[config.mk]
export PLATFORM = asap7
export DESIGN_NAME = adsr_envelope
export DESIGN_NICKNAME = d
export VERILOG_FILES = /design/src/rtl/adsr_envelope.sv
export SDC_FILE = /design/constraint.sdc
export NUM_CORES = 1
export LEC_CHECK = 0
export ABC_AREA = 1
export ABC_CLOCK_PERIOD_IN_PS = 925
export BUFFER_PORTS_ARGS = -buffer_cell BUFx2_ASAP7_75t_R
export CORE_MARGIN = 1
export CORE_UTILIZATION = 40
export CORNER = TC
export DETAILED_ROUTE_END_ITERATION = 6
export PLACE_DENSITY_LB_ADDON = 0.25
export RECOVER_POWER = 25
export REMOVE_ABC_BUFFERS = 1
export SYNTH_ARGS = -nofsm -noshare
export SYNTH_HDL_FRONTEND = slang
export SYNTH_SLANG_ARGS = --single-unit
[constraint.sdc]
# times in ps, capacitances in fF
create_clock -name clk -period 925 [get_ports clk]
set_input_delay 92.5 -clock clk [delete_from_list [all_inputs] [get_ports clk]]
set_output_delay 92.5 -clock clk [all_outputs]
set_load 0.5 [all_outputs]
[src/rtl/adsr_envelope.sv]
// ----------------------------------------------------------------------------
// adsr_envelope
//
// Purpose:
//   Applies an attack/decay/sustain/release amplitude envelope to an
//   offset-binary sample stream (typically the square-wave oscillator output)
//   under control of a note-on gate. The envelope level moves once per
//   prescaled tick, so the rates do not depend on the system clock frequency.
//
// Build option:
//   ADSR_EXP_RELEASE_EN  When defined, the release step per tick is
//                        (level >> 3) + 1, giving a pseudo-exponential tail.
//                        release_rate then only selects the instant-release
//                        case (release_rate == 0). Undefined: linear release.
//
// Parameters:
//   resolution_bits  sample width (offset-binary, midpoint 2^(resolution_bits-1))
//   env_bits         envelope level / rate / sustain width
//   tick_div         clock cycles per envelope tick (>= 1)
//
// Ports:
//   clk            system clock, rising edge
//   rst_n          asynchronous active-low reset
//   sample_in      oscillator sample, offset-binary
//   gate           note on (1) / off (0), synchronous to clk
//   attack_rate    level increment per tick in attack
//   decay_rate     level decrement per tick in decay
//   sustain_level  decay target and sustain hold level
//   release_rate   level decrement per tick in release
//   audio_out      enveloped sample, offset-binary, registered
//   env_level      current envelope level, registered
//   active         high whenever the envelope is not idle, registered
// ----------------------------------------------------------------------------
module adsr_envelope #(
    parameter int unsigned resolution_bits = 8,
    parameter int unsigned env_bits        = 8,
    parameter int unsigned tick_div        = 16
) (
    input  logic                       clk,
    input  logic                       rst_n,
    input  logic [resolution_bits-1:0] sample_in,
    input  logic                       gate,
    input  logic [env_bits-1:0]        attack_rate,
    input  logic [env_bits-1:0]        decay_rate,
    input  logic [env_bits-1:0]        sustain_level,
    input  logic [env_bits-1:0]        release_rate,
    output logic [resolution_bits-1:0] audio_out,
    output logic [env_bits-1:0]        env_level,
    output logic                       active
);

    // ------------------------------------------------------------------------
    // Local constants
    // ------------------------------------------------------------------------
    localparam int unsigned CntW = (tick_div > 1) ? $clog2(tick_div) : 1;
    localparam logic [CntW-1:0] CntLast = CntW'(tick_div - 1);

    // Envelope arithmetic carries one extra bit so overflow/underflow is visible.
    localparam int unsigned EW = env_bits + 1;
    // Signed sample and signed product widths for the scaler.
    localparam int unsigned SW = resolution_bits + 1;
    localparam int unsigned PW = SW + EW;

    localparam logic [resolution_bits-1:0] Mid  = {1'b1, {(resolution_bits-1){1'b0}}};
    localparam logic [env_bits-1:0]        Full = {env_bits{1'b1}};

    localparam logic [2:0] StIdle    = 3'd0;
    localparam logic [2:0] StAttack  = 3'd1;
    localparam logic [2:0] StDecay   = 3'd2;
    localparam logic [2:0] StSustain = 3'd3;
    localparam logic [2:0] StRelease = 3'd4;

    // ------------------------------------------------------------------------
    // State
    // ------------------------------------------------------------------------
    logic [CntW-1:0]            cnt_q,    cnt_d;
    logic [2:0]                 state_q,  state_d;
    logic [env_bits-1:0]        level_q,  level_d;
    logic                       gate_q;
    logic [resolution_bits-1:0] audio_q,  audio_d;
    logic                       active_q, active_d;

    // ------------------------------------------------------------------------
    // Tick prescaler: free-running, never restarted by the gate
    // ------------------------------------------------------------------------
    logic tick;

    assign tick = (cnt_q == CntLast);

    always_comb begin
        cnt_d = cnt_q + 1'b1;
        if (tick) begin
            cnt_d = '0;
        end
    end

    // ------------------------------------------------------------------------
    // Gate edge detection
    // ------------------------------------------------------------------------
    logic gate_rise;
    logic in_note;

    assign gate_rise = gate & ~gate_q;
    assign in_note   = (state_q == StAttack) || (state_q == StDecay) ||
                       (state_q == StSustain);

    // ------------------------------------------------------------------------
    // Saturating envelope arithmetic
    // ------------------------------------------------------------------------
    logic [EW-1:0] lvl_ext;
    logic [EW-1:0] att_sum;
    logic [EW-1:0] dec_diff;
    logic [EW-1:0] rel_step;
    logic [EW-1:0] rel_diff;
    logic          att_full;
    logic          dec_to_sus;
    logic          rel_to_zero;

    always_comb begin
        lvl_ext  = {1'b0, level_q};
        att_sum  = lvl_ext + {1'b0, attack_rate};
        dec_diff = lvl_ext - {1'b0, decay_rate};
`ifdef ADSR_EXP_RELEASE_EN
        rel_step = {1'b0, level_q >> 3} + EW'(1);
`else
        rel_step = {1'b0, release_rate};
`endif
        rel_diff = lvl_ext - rel_step;

        // Rate 0 is an instant jump to the target in every phase.
        att_full    = (attack_rate == '0) || (att_sum >= {1'b0, Full});
        // Borrow out (MSB set) means the subtraction went below zero.
        // Also covers level already below sustain on entry to decay.
        dec_to_sus  = (decay_rate == '0) || dec_diff[env_bits] ||
                      (dec_diff[env_bits-1:0] <= sustain_level);
        rel_to_zero = (release_rate == '0) || rel_diff[env_bits] ||
                      (rel_diff[env_bits-1:0] == '0);
    end

    // ------------------------------------------------------------------------
    // Envelope FSM
    // ------------------------------------------------------------------------
    always_comb begin
        state_d = state_q;
        level_d = level_q;

        if (gate_rise) begin
            // Retrigger from any state; level kept so there is no click.
            state_d = StAttack;
        end else if (!gate && in_note) begin
            state_d = StRelease;
        end else if (tick) begin
            case (state_q)
                StIdle: begin
                    level_d = '0;
                end
                StAttack: begin
                    if (att_full) begin
                        level_d = Full;
                        state_d = StDecay;
                    end else begin
                        level_d = att_sum[env_bits-1:0];
                    end
                end
                StDecay: begin
                    if (dec_to_sus) begin
                        level_d = sustain_level;
                        state_d = StSustain;
                    end else begin
                        level_d = dec_diff[env_bits-1:0];
                    end
                end
                StSustain: begin
                    level_d = sustain_level;
                end
                StRelease: begin
                    if (rel_to_zero) begin
                        level_d = '0;
                        state_d = StIdle;
                    end else begin
                        level_d = rel_diff[env_bits-1:0];
                    end
                end
                default: begin
                    level_d = '0;
                    state_d = StIdle;
                end
            endcase
        end
    end

    assign active_d = (state_d != StIdle);

    // ------------------------------------------------------------------------
    // Sample scaling: audio = M + ((sample - M) * level) >>> env_bits
    // ------------------------------------------------------------------------
    logic signed [SW-1:0] samp_s;
    logic signed [EW-1:0] lvl_s;
    logic signed [PW-1:0] prod;
    logic signed [PW-1:0] prod_sh;
    logic                 unused_prod_hi;

    always_comb begin
        samp_s  = $signed({1'b0, sample_in}) - $signed({1'b0, Mid});
        lvl_s   = $signed(lvl_ext);
        prod    = PW'(samp_s) * PW'(lvl_s);
        prod_sh = prod >>> env_bits;
        // |prod_sh| never exceeds M, so the low bits carry the full result.
        audio_d = Mid + prod_sh[resolution_bits-1:0];
    end

    assign unused_prod_hi = ^prod_sh[PW-1:resolution_bits];

    // ------------------------------------------------------------------------
    // Registers
    // ------------------------------------------------------------------------
    always_ff @(posedge clk or negedge rst_n) begin
        if (!rst_n) begin
            cnt_q    <= '0;
            state_q  <= StIdle;
            level_q  <= '0;
            gate_q   <= 1'b0;
            audio_q  <= Mid;
            active_q <= 1'b0;
        end else begin
            cnt_q    <= cnt_d;
            state_q  <= state_d;
            level_q  <= level_d;
            gate_q   <= gate;
            audio_q  <= audio_d;
            active_q <= active_d;
        end
    end

    assign audio_out = audio_q;
    assign env_level = level_q;
    assign active    = active_q;

endmodule
**Yosys cells after proc, flatten, opt, wreduce, memory -nomap -nowiden**

Index checks and enable logic that the tools add are counted.

- Bits in registers: 25
- Input bits: 43
- Logic and storage cells: 53

- Add/sub/neg operators: 6
- $mul: 1
- Order comparisons: 2
- Equal/unequal tests: 5
- Muxes and demuxes: 12
- Bitwise gates (word level): 4
- Reductions and logical operators: 17

Operator list:

| kind | number |
|---|---|
| $logic_not 8->1 | 4 |
| $pmux 8 s4 | 1 |
| $mux 8 | 3 |
| $mux 3 | 6 |
| $sub 8x8->9 | 2 |
| $mul 9x9->16 | 1 |
| $pmux 3 s4 | 1 |
| $add 8x8->9 | 1 |
| $ge 9x8->1 const B | 1 |
| $sub 8x8->9 const B | 1 |
| $add 8x8->8 const A | 1 |
| $le 8x8->1 | 1 |
| $logic_or 1x1->1 | 7 |
| $eq 3x2->1 const B | 2 |
| $add 4x1->4 const B | 1 |
| $eq 4x4->1 const B | 1 |
| $mux 4 | 1 |
| $eq 3x1->1 const B | 1 |
| $eq 3x3->1 const B | 1 |
| $logic_not 3->1 | 1 |
| $not 1->1 | 3 |
| $reduce_and 3->1 | 1 |
| $reduce_bool 3->1 | 1 |
| $reduce_or 2->1 | 1 |
| other kinds (3) | 3 |

**Logic depth before layout (Yosys ltp)**

Gate-level depths: netlist of run 1.

- Depth after elaboration: 9
- Gate-level depth with buffers: 19
- Depth with buffers taken out: 18

**Worst setup path before layout of run 1**

No wires, ideal clock.

- Path kind: reg2reg
- Start point: reg level_q[1] (netlist: env_level[1])
- End point: reg audio_q[6] (netlist: audio_out[6])
- Setup time: 18.9 ps
- Arrival time: 682.1 ps
- Setup slack: 224.0 ps
- Cell stages (with the launch flop): 14
- Period minus slack after synthesis: 701.0 ps
- Cell sequence: DFFASRHQNx1 > BUFx3 > NOR2x1 > XOR2x2 > AO22x1 > FAx1 > FAx1 > FAx1 > NOR2x1 > NOR2x1 > INVx1 > OA21x2 > AO21x1 > XOR2x2

- Cells in the longest elaborated chain, start to end: 2

Ends and longest elaborated chain:

| element | line | RTL |
|---|---|---|
| from (decl) | 78 | `logic [env_bits-1:0] level_q, level_d;` |
| from (signal assigned) | 228 | `level_q <= level_d;` |
| $mul 9x9->16 | 206 | `prod = PW'(samp_s) * PW'(lvl_s);` |
| $add 8x8->8 | 209 | `audio_d = Mid + prod_sh[resolution_bits-1:0];` |
| net audio_d[6] | 80 | `logic [resolution_bits-1:0] audio_q, audio_d;` |
| to (signal assigned) | 223 | `audio_q <= Mid;` |
| to (signal assigned) | 230 | `audio_q <= audio_d;` |
| to (decl) | 80 |  |

The timed path passes the listed nets, and every way through them passes these cells.
A chain may end at the register's enable or synchronous reset.

**Worst setup path after layout of run 1**

- Start point: in sample_in[7]
- End point: reg audio_q[6] (netlist: audio_out[6])

- Cells in the longest elaborated chain, start to end: 3

Ends and longest elaborated chain:

| element | line | RTL |
|---|---|---|
| from (decl) | 41 | `input logic [resolution_bits-1:0] sample_in,` |
| $sub 8x8->9 | 204 | `samp_s = $signed({1'b0, sample_in}) - $signed({1'b0, Mid});` |
| $mul 9x9->16 | 206 |  |
| $add 8x8->8 | 209 |  |
| net audio_d[6] | 80 |  |

The timed path passes the listed nets, and every way through them passes these cells.

==> results.txt, run 1 <==
total CTS buffers -> 3
unrepaired setup endpoints after global routing -> no
num rows -> 49
GRT Overall Usage -> 7.39%
max-slew violations -> 0
Pre-Repair DR Iteration Count -> 4
synthesis warning total -> 1
TritonCTS clock tree -> built
slew margin rel. -> 53.0%
die width -> 15.5 µm
Final period util -> 75.2%
Final TNS setup -> 0 ps
Worst Hold End -> gate_q
worst-case reg-to-reg path depth -> 12
Final GP Congestion -> 0.564
M4 WL post-DR -> 115 µm
actual slew at the worst max-slew pin -> 150 ps
ANT cells -> 0
detailed-route wire length per cell -> 1.71 µm
routed length on M2 -> 512 µm
asr flop ratio synth -> 100%
sequential area share after synthesis -> 12.9%
Setup CP Type -> in -> reg
number of clock sinks -> 25
gate count after technology mapping -> 652
DR vias -> 5,267
Via-to-Cell Ratio -> 6.35
hold buffers post-CTS -> 0
initial drt markers -> 109
Most used DFF post-synth -> DFFASRHQNx1
grt total ovfl -> 0
die height -> 15.5 µm
top cell type by total area after synthesis -> FAx1
# setup viols final -> 0
Worst R2R End -> audio_out[6]
top post-synthesis cells by area -> FAx1 (14%), DFFASRHQNx1 (13%), NOR2x1 (11%)
outcome -> finished clean
Final min period -> 695 ps
final hold violation count -> 0
Max Cap Violations -> 0
Crit path arrival time -> 735 ps
area growth from synthesis to final layout -> 10.6%
worst-skew pair later-pin latency -> 58 ps
share of cells above drive strength 1 -> 27.0%
Core Area -> 179 µm²
clk_skew -> 4.89 ps
number of global-route vias before repair -> 5,211
die area -> 241 µm²
clk slew on worst S/H paths -> 31 ps
maximum number of pins on one net before global-route repair -> 26
CP max FO -> 9
Port Buffers -> 59
wire length on M3 -> 762 µm
FF-to-FF setup slack -> 236 ps
CP Cell Sequence -> BUFx2, NOR2x1, XOR2x2, AO22x1, FAx1, FAx1, FAx1, NOR2x1, NOR2x1, INVx1, OA21x2, AO21x1, XOR2x2
IO Pins -> 60
clock root cell -> BUFx4
#FFs+latches synth -> 25
Setup crit start kind -> primary input
Crit. End Element -> flip-flop
first-pass GRT wire length -> 2390 µm
Post-CTS Setup Inserts -> 0
mapped cell area -> 73.2 µm²
CTS-repair resized insts -> 0
post-route DRC violation count -> 0
slowest stage delay, CP -> 133 ps
Unique masters post-synth -> 42
nets -> 827
Detail Route Antenna Nets -> 0
worst hold start -> gate
Starting Density -> 41.0%
Max clock buf depth -> 2
worst path required time -> 965 ps
top cell type's share of synthesized area -> 14.2%
Peak Freq -> 1440 MHz
CTS H-tree lvls -> 1
most frequent cells in the layout -> INVx1 (141), NOR2x1 (95), BUFx2 (59)
Min-Delay Path Class -> in -> reg
Hold Crit Depth -> 1
Critical R2R Launch -> env_level[2]
detailed-route wire length -> 1420 µm
Avg Inst Size Synth -> 0.112 µm²
dpl hpwl -> 1250 µm
slowest cell on the critical path -> FAx1
leading cell type in the layout, fill and taps excluded -> INVx1
[cells by family after synthesis]
kind of cell | after synthesis | synth area share (%)
and+or+nand+nor | 213 | 27.2
other | 1 | 0.0597
AOI/OAI and AO/OA | 135 | 20.7
xor gates and xnor gates | 59 | 13.0
DFF | 25 | 12.9
buffers and inverters | 164 | 11.2
adders and majority gates | 55 | 14.9
[critical path: cells and delay by family]
family	cells	cell delay (ps)
compound gates	3	101
xor+xnor	2	74
fa+ha+maj	3	314
buf+inv	2	52
simple gates	3	98
[sequential cells by signal, summed over array words and instances, names as in the netlist]
name / cells
audio_out: 8
env_level: 8
cnt_q: 4
state_q: 3
active: 1
gate_q: 1
[per-stage QoR]
stage	hold slack [ps]	util [%]	instance area, µm²	setup WS [ps]	cells
after global routing	30.2	45.3	80.9	205	830
final	33.7	45.3	80.9	230	830
after detailed placement	53.5	45.1	80.5	170	826
after CTS	32.7	45.3	80.9	231	830
after global placement	52.2	45.1	80.5	183	826
after floorplan	51.0	-	72.8	204	663
[synth_stat cells, drive strengths merged (2+ instances only)]
cell type / number
OR4: 5
AND3: 11
MAJ: 4
INV: 151
AOI21: 40
AO32: 4
BUF: 13
NOR2: 101
AO21: 33
XNOR2: 11
NAND2: 51
OR3: 3
XOR2: 48
AO22: 2
AND4: 3
OR5: 2
AND5: 2
OAI21: 27
OR2: 2
DFFASRHQN: 25
AND2: 27
OA21: 15
AOI221: 3
NAND3: 5
OA211: 4
FA: 51
AOI211: 4
[layer usage]
metal  up-vias  share of wire (%)  track usage (%)
M6           0                  0                0
M7           -                  0                0
M4          31                8.1             1.70
M3         238                 54             16.6
M5           0                2.1             1.18
M1        2035                  -                -
M2        2963                 36             16.0
[worst max-delay path by stage]
stage,from,to,slack [ps],depth (start not counted)
after global placement,sample_in[7],audio_out[6],183,13
final,sample_in[7],audio_out[6],230,13
after detailed placement,sample_in[7],audio_out[6],170,13
after CTS,sample_in[7],audio_out[6],231,13
after global routing,sample_in[7],audio_out[6],205,13
after floorplan,env_level[1],audio_out[6],204,12
[cell type report]
class,count,area (µm²)
well taps,98,2.86
tie cells,25,1.09
flip-flops and latches,25,9.48
repair buffers,65,4.83
clock inverters,1,0.117
clock buffers,3,0.306
inverters,151,6.78
multi-input cells,462,55.5
fillers,958,97.7
Power of run 1 is left out: the tool's default activity adds up to more than one toggle a clock period on the data nets, which glitch-free logic cannot reach.
==> run 2, diff against run 1 <==
--- a/config.mk
+++ b/config.mk
@@ -6,7 +6,7 @@
 export NUM_CORES = 1
 export LEC_CHECK = 0
 export ABC_AREA = 1
-export ABC_CLOCK_PERIOD_IN_PS = 925
+export ABC_CLOCK_PERIOD_IN_PS = 690
 export BUFFER_PORTS_ARGS = -buffer_cell BUFx2_ASAP7_75t_R
 export CORE_MARGIN = 1
 export CORE_UTILIZATION = 40
==> constraint.sdc (replaced) <==
# times in ps, capacitances in fF
create_clock -name clk -period 690 [get_ports clk]
set_input_delay 69 -clock clk [delete_from_list [all_inputs] [get_ports clk]]
set_output_delay 69 -clock clk [all_outputs]
set_load 0.5 [all_outputs]
==> run 2 against run 1 <==
Critical path depth did not move. Sequential cell count did not move. Non-clock buffer count rose by 4. Largest cell class unchanged. Highest routed layer unchanged.
==> results.txt, run 2 (same netlist as run 1, synthesis figures left out) <==
Detail Route Antenna Nets -> 0 (unchanged)
clk slew on worst S/H paths -> 30 ps (about the same)
detailed-route wire length -> 1390 µm (-1.9%)
wire length on M3 -> 756 µm (-0.79%)
worst-skew pair later-pin latency -> 57 ps (about the same)
clk_skew -> 4.38 ps (-0.519 ps)
fill cell count -> 938 (-2.1%)
Core Area -> 179 µm² (unchanged)
Hold Crit Depth -> 1 (unchanged)
die width -> 15.5 µm (unchanged)
Via-to-Cell Ratio -> 6.27 (-1.2%)
Sequential cell area -> 9.48 µm² (unchanged)
Crit. End Element -> flip-flop
unrepaired setup endpoints after global routing -> no
CTS-repair resized insts -> 0 (unchanged)
Worst Hold End -> gate_q
dpl hpwl -> 1240 µm (-0.97%)
maximum number of pins on one net before global-route repair -> 26 (unchanged)
CTS H-tree lvls -> 1 (unchanged)
die height -> 15.5 µm (unchanged)
dpl cell area -> 80.9 µm² (+0.43%)
Setup crit start kind -> flip-flop
total CTS buffers -> 3 (unchanged)
Max Cap Violations -> 0 (unchanged)
clock root cell -> BUFx4
hold buffers post-CTS -> 0 (unchanged)
post-route DRC violation count -> 0 (unchanged)
Min-Delay Path Class -> in -> reg
final hold violation count -> 0 (unchanged)
Max clock buf depth -> 2 (unchanged)
share of cells above drive strength 1 -> 27.4% (+0.40 points)
Crit path arrival time -> 698 ps (-37 ps)
TritonCTS clock tree -> built
# setup viols final -> 0 (unchanged)
actual slew at the worst max-slew pin -> 144 ps (-6.75 ps)
CP max FO -> 5 (-4)
worst path required time -> 731 ps (-235 ps)
leading cell type in the layout, fill and taps excluded -> INVx1
number of global-route vias before repair -> 5,190 (-0.40%)
most frequent cells in the layout -> INVx1 (141), NOR2x1 (95), BUFx2 (59)
nets -> 831 (+0.48%)
Final min period -> 657 ps
DP Cell Count -> 830 (+0.48%)
GRT Overall Usage -> 7.36% (-0.033 points)
routed length on M2 -> 493 µm (-3.7%)
initial drt markers -> 154 (+41%)
worst hold start -> gate
number of clock sinks -> 25 (unchanged)
Final GP Congestion -> 0.562 (-0.37%)
Worst R2R End -> audio_out[6]
DR vias -> 5,231 (-0.68%)
Starting Density -> 41.0% (unchanged)
grt total ovfl -> 0 (unchanged)
num rows -> 49 (unchanged)
Setup CP Type -> reg -> reg
max-slew violations -> 0 (unchanged)
FF-to-FF setup slack -> 33 ps (-204 ps)
outcome -> finished clean
detailed-route wire length per cell -> 1.67 µm (-2.4%)
Post-CTS Setup Inserts -> 0 (unchanged)
worst hold margin -> 11.5 ps (-22.2 ps)
ANT cells -> 0 (unchanged)
worst-case reg-to-reg path depth -> 13 (+1)
Peak Freq -> 1520 MHz
Multi-input gate area -> 55.5 µm² (unchanged)
Port Buffers -> 59 (unchanged)
Pre-Repair DR Iteration Count -> 4 (unchanged)
Final Cell Area -> 81.3 µm² (+0.43%)
die area -> 241 µm² (unchanged)
Non-Filler Instances -> 834 (+0.48%)
first-pass GRT wire length -> 2380 µm (-0.42%)
area growth from synthesis to final layout -> 11.0%
M4 WL post-DR -> 113 µm (-1.7%)
Final period util -> 95.3%
IO Pins -> 60 (unchanged)
Critical R2R Launch -> env_level[4]
slew margin rel. -> 55.1% (+2.1 points)
==> run 2: cell count changes in the layout (fill, tap and decap cells not counted), sizes merged <==
| cell | previous run | this run |
|---|---|---|
| BUF | 68 | 72 |
==> run 2: worst max-delay path by stage <==
stage,start,end
after floorplan,env_level[1],audio_out[6]
after global placement,sample_in[7],audio_out[6]
after detailed placement,sample_in[7],audio_out[6]
after CTS,env_level[4],audio_out[6]
after global routing,env_level[4],audio_out[6]
final,env_level[4],audio_out[6]
==> run 2: worst max-delay path: stages, from the launching register on <==
cell and delay [ps]:
DFFASRHQNx1 68, XOR2x2 36, NAND2x1 27, INVx1 21
AO21x1 29, FAx1 113, FAx1 113, FAx1 69
NOR2x1 37, NOR2x1 29, INVx1 18, OA21x2 27
AO21x1 23, XOR2x2 32
==> run 2: area by class of cell <==
type | count | area share [%]
inverter | 151 | 8.34
sequential | 25 | 11.7
tap | 98 | 3.52
clock buffer | 3 | 0.377
multi-input combinational | 462 | 68.3
tie | 25 | 1.35
clock inverter | 1 | 0.143
timing repair buffer | 69 | 6.37
==> run 2: per-layer routing <==
metal / GRT usage (%) / part of all wire [%]
M6: 0 / 0
M3: 16.7 / 54
M2: 15.8 / 35
M5: 1.11 / 2.1
M4: 1.65 / 8.1
M7: 0 / 0
==> run 2: per-stage QoR <==
| stage | util (%) | setup WS, ps | TNS, ps |
|---|---|---|---|
| 2_1_floorplan | - | -31.0 | -31.0 |
| 3_3_place_gp | 45.3 | -2.54 | -2.54 |
| 3_5_place_dp | 45.3 | -14.6 | -14.6 |
| 4_1_cts | 45.5 | 27.2 | 0 |
| 5_1_grt | 45.5 | 0.0233 | 0 |
| 6_report | 45.5 | 32.5 | 0 |
Power of run 2 is left out for the same reason.
==> run 3, diff against run 2 <==
--- a/config.mk
+++ b/config.mk
@@ -9,8 +9,9 @@
 export ABC_CLOCK_PERIOD_IN_PS = 690
 export BUFFER_PORTS_ARGS = -buffer_cell BUFx2_ASAP7_75t_R
 export CORE_MARGIN = 1
-export CORE_UTILIZATION = 40
+export CORE_UTILIZATION = 50
 export CORNER = TC
+export CTS_CLUSTER_SIZE = 14
 export DETAILED_ROUTE_END_ITERATION = 6
 export PLACE_DENSITY_LB_ADDON = 0.25
 export RECOVER_POWER = 25
==> run 3 against run 2 <==
Sequential share of layout area hardly changed. Utilization is 11 points higher. Setup slack better by 29 ps. First-iteration DRC count is 64% lower. Hold slack better by 0.21 ps. Die area is 18% lower. Final cell count is 0.96% lower. Sequential cell count stayed put. Critical path depth is 4 higher. Clock-buffer cell count stayed put. Cell area is 0.14% lower. Highest routed layer unchanged.
==> results.txt, run 3 (same netlist as run 1, synthesis figures left out) <==
outcome -> finished clean
CP Cell Sequence -> BUFx3, NOR2x1, FAx1, INVx1, FAx1, INVx1, FAx1, INVx1, FAx1, XOR2x2, AND2x2, AND3x1, OAI21x1, AOI21x1, OAI21x1, AOI21x1, XOR2x2
dpl hpwl -> 1230 µm (-0.87%)
Non-Filler Instances -> 826 (-0.96%)
FF-to-FF setup slack -> 62 ps (+29 ps)
detailed-route wire length -> 1420 µm (+1.7%)
IO Pins -> 60 (unchanged)
M4 WL post-DR -> 147 µm (+30%)
routed length on M2 -> 514 µm (+4.3%)
ANT cells -> 0 (unchanged)
critical path depth -> 17 (+4)
post-route DRC violation count -> 0 (unchanged)
die width -> 14.1 µm (-9.2%)
clk_skew -> 2.98 ps (-1.40 ps)
first-pass GRT wire length -> 2390 µm (+0.67%)
unrepaired setup endpoints after global routing -> no
Final GP Congestion -> 0.590 (+4.9%)
Port Buffers -> 59 (unchanged)
Final Cell Area -> 81.2 µm² (-0.14%)
clock root cell -> BUFx4
Critical path destination -> audio_out[7]
dpl cell area -> 80.6 µm² (-0.36%)
TritonCTS clock tree -> built
clk slew on worst S/H paths -> 30 ps (about the same)
worst-case reg-to-reg path depth -> 17 (+4)
Peak Freq -> 1590 MHz (+4.7%)
worst-skew pair later-pin latency -> 56 ps (about the same)
Setup crit start kind -> flip-flop
max-slew violations -> 0 (unchanged)
Starting Density -> 51.2% (+10 points)
most frequent cells in the layout -> INVx1 (141), NOR2x1 (95), BUFx2 (59)
Setup CP Type -> reg -> reg
Critical R2R Launch -> env_level[4]
grt total ovfl -> 0 (unchanged)
Final min period -> 628 ps (-29.4 ps)
Crit path arrival time -> 669 ps (-29 ps)
Detail Route Antenna Nets -> 0 (unchanged)
Core Area -> 143 µm² (-20%)
detailed-route wire length per cell -> 1.72 µm (+2.7%)
CP bufs+invs -> 4 (+2)
Worst path most repeated cell -> FAx1
final hold violation count -> 0 (unchanged)
Final period util -> 91.0% (-4.3 points)
slew margin rel. -> 56.6% (+1.5 points)
initial drt markers -> 56 (-64%)
nets -> 833 (+0.24%)
worst hold start -> gate
worst path required time -> 731 ps (about the same)
CTS-repair resized insts -> 0 (unchanged)
area growth from synthesis to final layout -> 10.9%
wire length on M3 -> 720 µm (-4.8%)
Via-to-Cell Ratio -> 6.52 (+3.9%)
Crit. End Element -> flip-flop
Critical Path Start -> env_level[4]
die area -> 199 µm² (-18%)
num rows -> 44 (-10%)
fill cell count -> 829 (-12%)
slowest stage delay, CP -> 74 ps (-39 ps)
DP Cell Count -> 820 (-1.2%)
post-route core utilization -> 56.7% (+11 points)
die height -> 14.1 µm (-9.2%)
Min-Delay Path Class -> in -> reg
actual slew at the worst max-slew pin -> 139 ps (-4.70 ps)
number of global-route vias before repair -> 5,330 (+2.7%)
maximum number of pins on one net before global-route repair -> 26 (unchanged)
CTS H-tree lvls -> 1 (unchanged)
CP max FO -> 12 (+7)
Max Cap Violations -> 0 (unchanged)
# setup viols final -> 0 (unchanged)
number of clock sinks -> 25 (unchanged)
DR vias -> 5,382 (+2.9%)
GRT Overall Usage -> 9.19% (+1.8 points)
Final TNS setup -> 0 ps (unchanged)
share of cells above drive strength 1 -> 27.6% (+0.20 points)
leading cell type in the layout, fill and taps excluded -> INVx1
Max clock buf depth -> 2 (unchanged)
slowest cell on the critical path -> DFFASRHQNx1
Worst R2R End -> audio_out[7]
delay-heaviest family, CP -> adder cells
total CTS buffers -> 3 (unchanged)
Pre-Repair DR Iteration Count -> 3 (-1)
==> run 3: cell types whose count changed in the layout (fill, tap and decap cells not counted) <==
cell / change
BUFx3: +2
==> run 3: how the worst min path moves through the flow <==
stage	to	slack, ps	cells after the start
final	gate_q	12	1
after global routing	gate_q	10	1
after CTS	gate_q	11	1
after detailed placement	cnt_q[0]	53	0
after global placement	cnt_q[0]	52	0
after floorplan	audio_out[7]	42	0
==> run 3: cell type report <==
class                           count  area (µm²)  area share, %
Multi-Input combinational cell    462        55.5           68.4
Sequential cell                    25        9.48           11.7
Inverter                          151        6.78           8.35
Timing Repair Buffer               71        5.35           6.59
Tap cell                           88        2.57           3.16
Tie cell                           25        1.09           1.35
Clock buffer                        3       0.306          0.377
Clock inverter                      1       0.117          0.144
==> run 3: repair_timing <==
item                                    in CTS  in global routing
setup buffers                                0                  2
endpoints found under the setup margin       0                  1
hold buffers                                 0                  0
hold endpoints to repair                     0                  0
==> run 3: per-layer routing <==
layer / vias up / track usage [%] / part of all wire (%)
M7: - / 0 / 0
M6: 0 / 0 / 0
M5: 0 / 1.94 / 2.4
M4: 32 / 1.64 / 10
M3: 285 / 19.3 / 51
M2: 3017 / 21.5 / 36
M1: 2048 / - / -
==> run 3: stage by stage <==
stage / worst slack, ps / hold WS, ps
2_1_floorplan: -31.0 / 42.3
3_3_place_gp: -22.7 / 52.4
3_5_place_dp: -36.4 / 53.0
4_1_cts: 11.6 / 10.8
5_1_grt: 21.4 / 10.4
6_report: 61.9 / 11.7
Power of run 3 is left out for the same reason.
